==> config.mk <==
export PLATFORM = ihp-sg13g2
export DESIGN_NAME = hs_angle_seq_flat
export DESIGN_NICKNAME = d
export VERILOG_FILES = /design/src/rtl/hs_angle_pkg.sv /design/src/rtl/hs_angle_seq_if.sv /design/src/rtl/hs_angle_mulmod.sv /design/src/rtl/hs_angle_seq.sv /design/src/flat_wrapper.sv
export SDC_FILE = /design/constraint.sdc
export NUM_CORES = 1
export LEC_CHECK = 0
export CAP_MARGIN = 20
export CORE_MARGIN = 20
export CORE_UTILIZATION = 25
export CTS_BUF_LIST = sg13g2_buf_16
export CTS_CLUSTER_SIZE = 5
export DETAILED_ROUTE_END_ITERATION = 10
export DONT_BUFFER_PORTS = 1
export PLACE_DENSITY_LB_ADDON = 0.25
export SYNTH_ARGS = -nofsm -noshare
export SYNTH_HDL_FRONTEND = slang
export SYNTH_HIERARCHICAL = 1
export SYNTH_SLANG_ARGS = --single-unit
==> constraint.sdc <==
create_clock -name clk -period 3.5 [get_ports clk]
set_input_delay 0.175 -clock clk [delete_from_list [all_inputs] [get_ports clk]]
set_output_delay 0.175 -clock clk [all_outputs]
set_load 0.01 [all_outputs]
==> src/rtl/hs_angle_pkg.sv <==
// rtl/hs_angle_pkg.sv - shared state type, default sizes and bit-reverse helper for hs_angle_seq
package hs_angle_pkg;

    localparam int DEF_ANGLE_W   = 9;
    localparam int DEF_ANGLE_MOD = 180;
    localparam int DEF_IDX_W     = 8;

    typedef enum logic [1:0] {
        ST_IDLE,
        ST_CALC,
        ST_VALID,
        ST_DONE
    } state_t;

    // Reverses the low n bits of v; bits at and above n come back as zero.
    function automatic logic [31:0] bit_rev(input logic [31:0] v, input int n);
        logic [31:0] r;
        r = '0;
        for (int i = 0; i < n && i < 32; i++) begin
            r[n - 1 - i] = v[i];
        end
        return r;
    endfunction

endpackage

==> src/rtl/hs_angle_seq_if.sv <==
// rtl/hs_angle_seq_if.sv - angle stream handshake between hs_angle_seq and its consumer
interface hs_angle_seq_if
    import hs_angle_pkg::*;
#(
    parameter int ANGLE_W = DEF_ANGLE_W,
    parameter int IDX_W   = DEF_IDX_W
);
    logic [ANGLE_W-1:0] angle;
    logic [IDX_W-1:0]   angle_idx;
    logic               angle_valid;
    logic               angle_ready;

    modport master (
        output angle,
        output angle_idx,
        output angle_valid,
        input  angle_ready
    );

    modport slave (
        input  angle,
        input  angle_idx,
        input  angle_valid,
        output angle_ready
    );
endinterface

==> src/rtl/hs_angle_mulmod.sv <==
// rtl/hs_angle_mulmod.sv - iterative (a + b*c) mod ANGLE_MOD, one multiplier bit per cycle
module hs_angle_mulmod
    import hs_angle_pkg::*;
#(
    parameter int ANGLE_W   = DEF_ANGLE_W,
    parameter int ANGLE_MOD = DEF_ANGLE_MOD,
    parameter int IDX_W     = DEF_IDX_W
) (
    input  logic               clk,
    input  logic               reset_n,
    input  logic               start,
    input  logic [ANGLE_W-1:0] a,
    input  logic [ANGLE_W-1:0] b,
    input  logic [IDX_W-1:0]   c,
    output logic               busy,
    output logic [ANGLE_W-1:0] result
);

    localparam int LEFT_W = $clog2(IDX_W + 1);

    logic [ANGLE_W-1:0] acc, addend, cur_acc, cur_add, nxt_acc, nxt_add;
    logic [IDX_W-1:0]   mult;
    logic [LEFT_W-1:0]  left;
    logic               busy_q, cur_bit;

    function automatic logic [ANGLE_W-1:0] mod_add(input logic [ANGLE_W-1:0] x,
                                                   input logic [ANGLE_W-1:0] y);
        logic [ANGLE_W:0] s;
        s = {1'b0, x} + {1'b0, y};
        if (s >= (ANGLE_W + 1)'(ANGLE_MOD)) s = s - (ANGLE_W + 1)'(ANGLE_MOD);
        return s[ANGLE_W-1:0];
    endfunction

    // Bit 0 is folded in on the start edge, so the result lands IDX_W-1 cycles later.
    always_comb begin
        cur_acc = start ? a : acc;
        cur_add = start ? b : addend;
        cur_bit = start ? c[0] : mult[0];
        nxt_acc = cur_bit ? mod_add(cur_acc, cur_add) : cur_acc;
        nxt_add = mod_add(cur_add, cur_add);
    end

    always_ff @(posedge clk) begin
        if (!reset_n) begin
            acc    <= '0;
            addend <= '0;
            mult   <= '0;
            left   <= '0;
            busy_q <= 1'b0;
        end else if (start) begin
            acc    <= nxt_acc;
            addend <= nxt_add;
            mult   <= c >> 1;
            left   <= LEFT_W'(IDX_W - 1);
            busy_q <= (IDX_W > 1);
        end else if (busy_q) begin
            acc    <= nxt_acc;
            addend <= nxt_add;
            mult   <= mult >> 1;
            left   <= left - LEFT_W'(1);
            if (left == LEFT_W'(1)) busy_q <= 1'b0;
        end
    end

    assign busy   = busy_q;
    assign result = acc;

endmodule

==> src/rtl/hs_angle_seq.sv <==
// rtl/hs_angle_seq.sv - angle sequence generator; bit-reversed ordering built only with HS_ANGLE_BITREV_EN
module hs_angle_seq
    import hs_angle_pkg::*;
#(
    parameter int ANGLE_W   = DEF_ANGLE_W,
    parameter int ANGLE_MOD = DEF_ANGLE_MOD,
    parameter int IDX_W     = DEF_IDX_W
) (
    input  logic               clk,
    input  logic               reset_n,
    input  logic [ANGLE_W-1:0] cfg_start,
    input  logic [ANGLE_W-1:0] cfg_step,
    input  logic [IDX_W-1:0]   cfg_count,
    input  logic               cfg_bitrev,
    input  logic               start,
    input  logic               abort,
    hs_angle_seq_if.master     ang,
    output logic               has_next,
    output logic               done,
    output logic               cfg_err
);

    state_t             state;
    logic [ANGLE_W-1:0] start_r, step_r, angle_q, lin_next;
    logic [IDX_W-1:0]   count_r, idx_q;
    logic               valid_q, has_next_q, done_q, cfg_err_q;
    logic               cfg_ok, xfer, last;

    function automatic logic [ANGLE_W-1:0] mod_add(input logic [ANGLE_W-1:0] x,
                                                   input logic [ANGLE_W-1:0] y);
        logic [ANGLE_W:0] s;
        s = {1'b0, x} + {1'b0, y};
        if (s >= (ANGLE_W + 1)'(ANGLE_MOD)) s = s - (ANGLE_W + 1)'(ANGLE_MOD);
        return s[ANGLE_W-1:0];
    endfunction

    assign cfg_ok   = (cfg_start < ANGLE_W'(ANGLE_MOD)) && (cfg_step < ANGLE_W'(ANGLE_MOD));
    assign xfer     = valid_q && ang.angle_ready;
    assign last     = (idx_q == count_r - IDX_W'(1));
    assign lin_next = mod_add(angle_q, step_r);

`ifdef HS_ANGLE_BITREV_EN
    logic               bitrev_r, mul_start, mul_busy;
    logic [IDX_W-1:0]   rev_q, rev_nxt, mul_c;
    logic [ANGLE_W-1:0] mul_a, mul_b, mul_result;

    // Smallest counter value above rev_q whose reversal lands inside the run.
    always_comb begin
        rev_nxt = rev_q;
        for (int r = (1 << IDX_W) - 1; r > 0; r--) begin
            if (IDX_W'(r) > rev_q && IDX_W'(bit_rev(32'(r), IDX_W)) < count_r)
                rev_nxt = IDX_W'(r);
        end
    end

    always_comb begin
        if (state == ST_IDLE) begin
            mul_a = cfg_start;
            mul_b = cfg_step;
            mul_c = '0;
        end else begin
            mul_a = start_r;
            mul_b = step_r;
            mul_c = IDX_W'(bit_rev(32'(rev_nxt), IDX_W));
        end
    end

    assign mul_start = !abort &&
        ((state == ST_IDLE && start && cfg_ok && cfg_count != '0 && cfg_bitrev) ||
         (state == ST_VALID && xfer && bitrev_r && !last));

    hs_angle_mulmod #(
        .ANGLE_W   (ANGLE_W),
        .ANGLE_MOD (ANGLE_MOD),
        .IDX_W     (IDX_W)
    ) u_mulmod (
        .clk     (clk),
        .reset_n (reset_n),
        .start   (mul_start),
        .a       (mul_a),
        .b       (mul_b),
        .c       (mul_c),
        .busy    (mul_busy),
        .result  (mul_result)
    );
`else
    logic unused_bitrev;
    assign unused_bitrev = cfg_bitrev;
`endif

    always_ff @(posedge clk) begin
        if (!reset_n) begin
            state      <= ST_IDLE;
            start_r    <= '0;
            step_r     <= '0;
            count_r    <= '0;
            angle_q    <= '0;
            idx_q      <= '0;
            valid_q    <= 1'b0;
            has_next_q <= 1'b0;
            done_q     <= 1'b0;
            cfg_err_q  <= 1'b0;
`ifdef HS_ANGLE_BITREV_EN
            bitrev_r   <= 1'b0;
            rev_q      <= '0;
`endif
        end else begin
            done_q <= 1'b0;
            if (abort) begin
                state      <= ST_IDLE;
                valid_q    <= 1'b0;
                has_next_q <= 1'b0;
            end else begin
                case (state)
                    ST_IDLE: if (start) begin
                        if (!cfg_ok) begin
                            cfg_err_q <= 1'b1;
                        end else begin
                            start_r    <= cfg_start;
                            step_r     <= cfg_step;
                            count_r    <= cfg_count;
                            idx_q      <= '0;
                            has_next_q <= 1'b1;
`ifdef HS_ANGLE_BITREV_EN
                            bitrev_r   <= cfg_bitrev;
                            rev_q      <= '0;
`endif
                            if (cfg_count == '0) begin
                                done_q <= 1'b1;
                                state  <= ST_DONE;
                            end
`ifdef HS_ANGLE_BITREV_EN
                            else if (cfg_bitrev) begin
                                state <= ST_CALC;
                            end
`endif
                            else begin
                                angle_q <= cfg_start;
                                valid_q <= 1'b1;
                                state   <= ST_VALID;
                            end
                        end
                    end
`ifdef HS_ANGLE_BITREV_EN
                    ST_CALC: if (!mul_busy) begin
                        angle_q <= mul_result;
                        valid_q <= 1'b1;
                        state   <= ST_VALID;
                    end
`endif
                    ST_VALID: if (xfer) begin
                        if (last) begin
                            valid_q <= 1'b0;
                            done_q  <= 1'b1;
                            state   <= ST_DONE;
                        end else begin
                            idx_q <= idx_q + IDX_W'(1);
`ifdef HS_ANGLE_BITREV_EN
                            if (bitrev_r) begin
                                rev_q   <= rev_nxt;
                                valid_q <= 1'b0;
                                state   <= ST_CALC;
                            end else begin
                                angle_q <= lin_next;
                            end
`else
                            angle_q <= lin_next;
`endif
                        end
                    end
                    ST_DONE: begin
                        has_next_q <= 1'b0;
                        state      <= ST_IDLE;
                    end
                    default: state <= ST_IDLE;
                endcase
            end
        end
    end

    assign ang.angle       = angle_q;
    assign ang.angle_idx   = idx_q;
    assign ang.angle_valid = valid_q;
    assign has_next        = has_next_q;
    assign done            = done_q;
    assign cfg_err         = cfg_err_q;

endmodule

==> src/flat_wrapper.sv <==
// flat-port wrapper written by rule: the top's interface ports become plain ports
module hs_angle_seq_flat import hs_angle_pkg::*;
#(
    parameter int ANGLE_W   = DEF_ANGLE_W,
    parameter int ANGLE_MOD = DEF_ANGLE_MOD,
    parameter int IDX_W     = DEF_IDX_W
)
  (clk, reset_n, cfg_start, cfg_step, cfg_count, cfg_bitrev, start, abort, has_next, done, cfg_err, ang_angle, ang_angle_idx, ang_angle_valid, ang_angle_ready);
  hs_angle_seq_if #(.ANGLE_W(ANGLE_W), .IDX_W(IDX_W)) ang_i ();
  input  logic clk;
  input  logic reset_n;
  input  logic [ANGLE_W-1:0] cfg_start;
  input  logic [ANGLE_W-1:0] cfg_step;
  input  logic [IDX_W-1:0] cfg_count;
  input  logic cfg_bitrev;
  input  logic start;
  input  logic abort;
  output logic has_next;
  output logic done;
  output logic cfg_err;
  output wire logic [$bits(ang_i.angle)-1:0] ang_angle;
  output wire logic [$bits(ang_i.angle_idx)-1:0] ang_angle_idx;
  output wire logic [$bits(ang_i.angle_valid)-1:0] ang_angle_valid;
  input wire logic [$bits(ang_i.angle_ready)-1:0] ang_angle_ready;
  assign ang_angle = ang_i.angle;
  assign ang_angle_idx = ang_i.angle_idx;
  assign ang_angle_valid = ang_i.angle_valid;
  assign ang_i.angle_ready = ang_angle_ready;
  hs_angle_seq #(.ANGLE_W(ANGLE_W), .ANGLE_MOD(ANGLE_MOD), .IDX_W(IDX_W)) u_core (.clk(clk), .reset_n(reset_n), .cfg_start(cfg_start), .cfg_step(cfg_step), .cfg_count(cfg_count), .cfg_bitrev(cfg_bitrev), .start(start), .abort(abort), .ang(ang_i), .has_next(has_next), .done(done), .cfg_err(cfg_err));
endmodule
==> out/metrics.cfg, run 1 <==
[power_and_ir_drop]
switching_share=0.160
clkPwrFrac=0.444
powerDensity_mw_per_mm2=195
p_leak_nw=1020
switching_power_w=0.000194
internal_power_w=0.00102
pwr-share-comb=0.035
total_power_w=0.00121
power_frac_seq=0.521
vdd_drop_max_mv=2.02

[global_route]
grt_pass1_wl_um=19400
grtUsageTotal=0.0479
grt_max_degree=29
grt_overflow_total=0
antenna_found_initial=0
grt_pass1_vias=2774

[cells_and_area]
final_nets=484
drive_above_1_share=0.0378
syn_to_final_growth_pct=8.41
antenna_cells=0

[yosys]
synth_simple_gate_area_frac=0.287
syn-cell-area_mm2=0.00572
synth_comb_area_leader=simple AND/OR/NAND/NOR gates
synth_seq_cells=40
yosysTopAreaCell=dfrbpq_1
synth.area.mux_share=0.0603
ys_seq_area_frac=0.343
synth_compound_area_frac=0.180
synth.area.top_cells=dfrbpq_1 34%, o21ai_1 7.3%, mux2_1 6.0%
avgSynthCellArea_um2=13.7
synth_common_cells=46 x o21ai_1, 41 x nand2_1, 40 x dfrbpq_1
ys.flop_type=dfrbpq_1
yosysWarnings=4
postSynthCellCount=416
synth-xor-area-share=0.0508
synth_top_area_frac=0.343
synth_most_common_cell=o21ai_1
synth_cell_types=36

[flow_run]
max_cap_viol_count=0

[sta]
skew_ns=0.00215
rsz0062_at_grt=false
setup_violations=0
relSlewSlack=0.830
finalHoldViolCount=0
fmax_ghz=0.434
drv_slew=0
fin_crit_ns=2.30
fanout_violations=0
tightest_slew_ns=0.425
fin_crit_sh=0.658
finalSetupTns_ns=0

[clock_network]
clk_pin_slew_worst_paths_ns=0.02
htree_levels=3
holdBufCountCts=0
cts_root_buffer=buf_16
numCtsBuffers=9
clkLatencyLatePin_ns=0.16
cts_tree=built
clockBufferDepth=2
cts.sink_count=40
post-cts-setup-buffers=0
cts_resized=0

[critical_path]
cp.required_ns=3.54
worstSetupEndpointType=register
rr_worst_depth=10
startpoint_type=register
worstPathMaxFanout=8
crit_type=reg2reg
critical_path_arrival_ns=2.35

[routing]
wl_per_cell_um=28.3
vias=2838
drt_iter0_drc=107
drc=0
viasPerCell=6.31
drtAntennaViolNets=0
wirelength_um=12700
dr.pass1.iters=4

[die]
die_h_um=191
initial_core_util=0.257
taps=0
coreArea_mm2=0.0222
io_pins=53
fp-row-count=39
die_area_mm2=0.0366
fp.dieW_um=191

[worst_hold_path]
hold_class=in2reg
hold_depth=1

[placement]
io_buffers=0
place_hpwl_um=10100
place_congestion=0.508

[outcome]
status=complete, no violations

==> cells by family after synthesis <==
| kind of cell | Yosys count |
|---|---|
| xor+xnor | 20 |
| mux | 19 |
| buf+inv | 51 |
| compound gates | 103 |
| flops | 40 |
| other cells | 1 |
| simple gates | 182 |
==> state kept, by name, summed over array words and instances, names as in the netlist <==
register                flops
u_core/state                2
u_core/has_next             1
u_core/ang.angle            9
u_core/count_r              8
u_core/done                 1
u_core/cfg_err              1
u_core/ang.angle_idx        8
u_core/step_r               9
u_core/ang.angle_valid      1
==> stage by stage <==
stage               std cells  setup WS [ns]   util  hold WS (ns)  cell area, µm²
floorplan                 455           1.53      -         0.292            6000
global placement          441           1.20  0.261         0.289            5790
detailed placement        441           1.19  0.261         0.283            5790
CTS                       450           1.18  0.279        0.0970            6200
global route              450          0.976  0.279         0.102            6200
finish                    450           1.20  0.279         0.101            6200
==> metal layers <==
layer / wire, µm / global-route usage / up-vias
Metal5: 1 / 0 / -
Metal4: 192 / 0 / 2
Metal3: 5650 / 0.0775 / 49
Metal2: 6890 / 0.119 / 1282
Metal1: - / - / 1505
==> power by group through the flow <==
stage / registers [W] / logic (W) / clock network, W
after global routing: 0.000632 / 0.0000484 / 0.000570
after global placement: 0.000636 / 0.0000422 / 0
final: 0.000631 / 0.0000428 / 0.000537
after CTS: 0.000631 / 0.0000425 / 0.000552
after detailed placement: 0.000636 / 0.0000423 / 0
after floorplan: 0.000634 / 0.0000393 / 0
==> cell type report <==
cell class | instances | area (µm²)
multi-input combinational | 324 | 3310
fill | 1528 | 16000
timing repair buffer | 17 | 123
clock buffer | 9 | 408
inverter | 20 | 111
sequential | 40 | 1960
tie | 40 | 290
==> worst paths after layout <==
kind / from / end / slack [ns]
setup / recovery: u_core/ang.angle[1] / u_core/ang.angle[3] / 1.20
hold / removal: reset_n / u_core/count_r[7] / 0.10
setup reg to reg: u_core/ang.angle[1] / u_core/ang.angle[3] / 1.20
hold reg to reg: u_core/step_r[8] / u_core/step_r[8] / 0.32
==> worst max-delay path: stages, from the launching register on <==
cell	delay [ns]
dfrbpq_1	0.29
a22oi_1	0.13
nand3b_1	0.33
a221oi_1	0.27
o21ai_1	0.13
a221oi_1	0.32
o21ai_1	0.17
or2_1	0.19
nor4_2	0.15
nor4_2	0.08
a21o_1	0.12
==> placed cells by master, fill, tap and decap left out, types with 2 or more instances in the layout <==
master and n:
o21ai_1 46, nand2_1 41, dfrbpq_1 40, tiehi 40
nor2_1 36, a21oi_1 31, and2_1 26, inv_1 19
mux2_1 19, buf_1 17, nor3_1 14, xnor2_1 12
nand2b_1 12, a21o_1 11, nand3_1 10, buf_16 9
nor4_1 9, a221oi_1 8, xor2_1 8, a22oi_1 7
nand3b_1 7, nand4_1 5, and3_1 4, or2_2 3
or3_1 3, or2_1 3, nor2b_1 2, or4_1 2
nor4_2 2
Power figures use the tool's default switching activity.
==> run 2: changes to the inputs <==
==> constraint.sdc (replaced) <==
create_clock -name clk -period 2.2 [get_ports clk]
set_input_delay 0.11 -clock clk [delete_from_list [all_inputs] [get_ports clk]]
set_output_delay 0.11 -clock clk [all_outputs]
set_load 0.01 [all_outputs]
==> run 2 against run 1 <==
Die area is the same. Largest cell class unchanged. Critical endpoint unchanged. Sequential share of layout area shrank 0.38 points. Hold slack lost 0.061 ns. Utilization grew 0.34 points. Worst setup slack lost 1.0 ns. Count of clock-buffer cells in the layout is the same. Clock skew grew 0.0015 ns. Highest routed layer is now Metal4. Global-route usage is essentially flat.
==> out/metrics.cfg, run 2 (synthesis gave the netlist of run 1 again) <==
[critical_path]
reg2reg_from=u_core/ang.angle[0]
crit_type=reg2reg
crit_start=u_core/ang.angle[0]
worstPathMaxFanout=8
critPathMaxStageDelay_ns=0.27
startpoint_type=register
crit_chain=a22oi_1, buf_1, a221oi_1, or4_1, o21ai_1, a21o_1, a221oi_1, or2_1, nor4_2, nor4_2, a21o_1
worstSetupEndpointType=register
cp.required_ns=2.24
critical_path_arrival_ns=2.05
cp_slowest_cell=or4_1

[routing]
wl_per_cell_um=27.3
wirelength_um=12600
drt_iter0_drc=165
drc=0
dr.pass1.iters=4
viasPerCell=6.37
vias=2925
drtAntennaViolNets=0

[clock_network]
cts_tree=built
htree_levels=3
holdBufCountCts=0
clkLatencyLatePin_ns=0.16
clk_pin_slew_worst_paths_ns=0.02
clockBufferDepth=2
numCtsBuffers=9
cts.sink_count=40
cts_root_buffer=buf_16
post-cts-setup-buffers=0

[global_route]
grt_overflow_total=0
antenna_found_initial=0
grt_max_degree=29
grt_pass1_wl_um=19300
grtUsageTotal=0.0477
grt_pass1_vias=2850

[cells_and_area]
final_common_cell=o21ai_1
drive_above_1_share=0.0458
final_nets=493
antenna_cells=0
syn_to_final_growth_pct=9.74
num-fill-cells=1545
layout_common_cells=46 x o21ai_1, 41 x nand2_1, 40 x dfrbpq_1, 40 x tiehi, 36 x nor2_1

[placement]
place_hpwl_um=10100
place_congestion=0.509
io_buffers=0

[power_and_ir_drop]
total_power_w=0.00191
vdd_drop_max_mv=3.04
p_leak_nw=1010
powerDensity_mw_per_mm2=304

[sta]
finalHoldViolCount=0
fmax_ghz=0.499
fanout_violations=0
finalSetupTns_ns=0
fin_crit_ns=2.01
drv_slew=0
rsz0062_at_grt=false
setup_violations=0
relSlewSlack=0.878
fin_crit_sh=0.912
skew_ns=0.00367
tightest_slew_ns=0.305

[die]
die_h_um=191
fp-row-count=39
taps=0
io_pins=53
fp.dieW_um=191
coreArea_mm2=0.0222
die_area_mm2=0.0366
initial_core_util=0.257

[worst_hold_path]
worstHoldStart=reset_n
hold_class=in2reg

[outcome]
status=complete, no violations

[flow_run]
max_cap_viol_count=0

[run 2: cell count changes in the layout (fill, tap and decap cells not counted)]
cell and change:
a21oi_1 -1, buf_1 +6, buf_2 +3, a21oi_2 +1
[run 2: worst paths after layout]
kind | to | slack (ns) | cells past startpoint
setup / recovery | u_core/ang.angle[3] | 0.19 | 11
hold / removal | u_core/count_r[7] | 0.04 | 1
setup reg to reg | u_core/ang.angle[3] | 0.19 | 11
hold reg to reg | u_core/step_r[8] | 0.32 | 1
[run 2: per-stage QoR]
| step | area (µm²) | hold slack (ns) | setup WS [ns] | std cells | util |
|---|---|---|---|---|---|
| 2_1_floorplan | 6000 | 0.232 | 0.228 | 455 | - |
| 3_3_place_gp | 5860 | 0.220 | 0.197 | 450 | 0.264 |
| 3_5_place_dp | 5860 | 0.220 | 0.160 | 450 | 0.264 |
| 4_1_cts | 6270 | 0.0376 | 0.174 | 459 | 0.282 |
| 5_1_grt | 6280 | 0.0407 | 0.00483 | 459 | 0.282 |
| 6_report | 6280 | 0.0394 | 0.194 | 459 | 0.282 |
[run 2: layout make-up]
class                   count  area, µm²  area share
clock buffers               9        408      0.0650
inverters                  20        111      0.0176
multi-input cells         324       3310       0.528
flip-flops and latches     40       1960       0.312
tie cells                  40        290      0.0463
repair buffers             26        194      0.0309
[run 2: what timing repair did]
item                                   in CTS  in global routing
endpoints found under the hold margin       0                  0
resized for setup                           0                  1
setup endpoints to repair                   0                  1
[run 2: metal layers]
metal   vias to the layer above  global-route usage  wire length [µm]
Metal1                     1517                   -                 -
Metal2                     1353               0.116              6550
Metal3                       55              0.0791              5780
Metal4                        0                   0               222
Metal5                        -                   0                 0
[run 2: critical path: cells and delay by family (launching register included)]
kind	cells	cell delay, ns
AO/OA/AOI/OAI	6	0.76
buffers and inverters	1	0.19
flip-flops	1	0.22
AND/OR/NAND/NOR	4	0.71
[run 2: report_power, final]
| part | total (W) | switching, W | internal [W] |
|---|---|---|---|
| sequential | 0.00100 | 0.00000780 | 0.000997 |
| clock | 0.000835 | 0.000241 | 0.000593 |
| combinational | 0.0000680 | 0.0000406 | 0.0000274 |
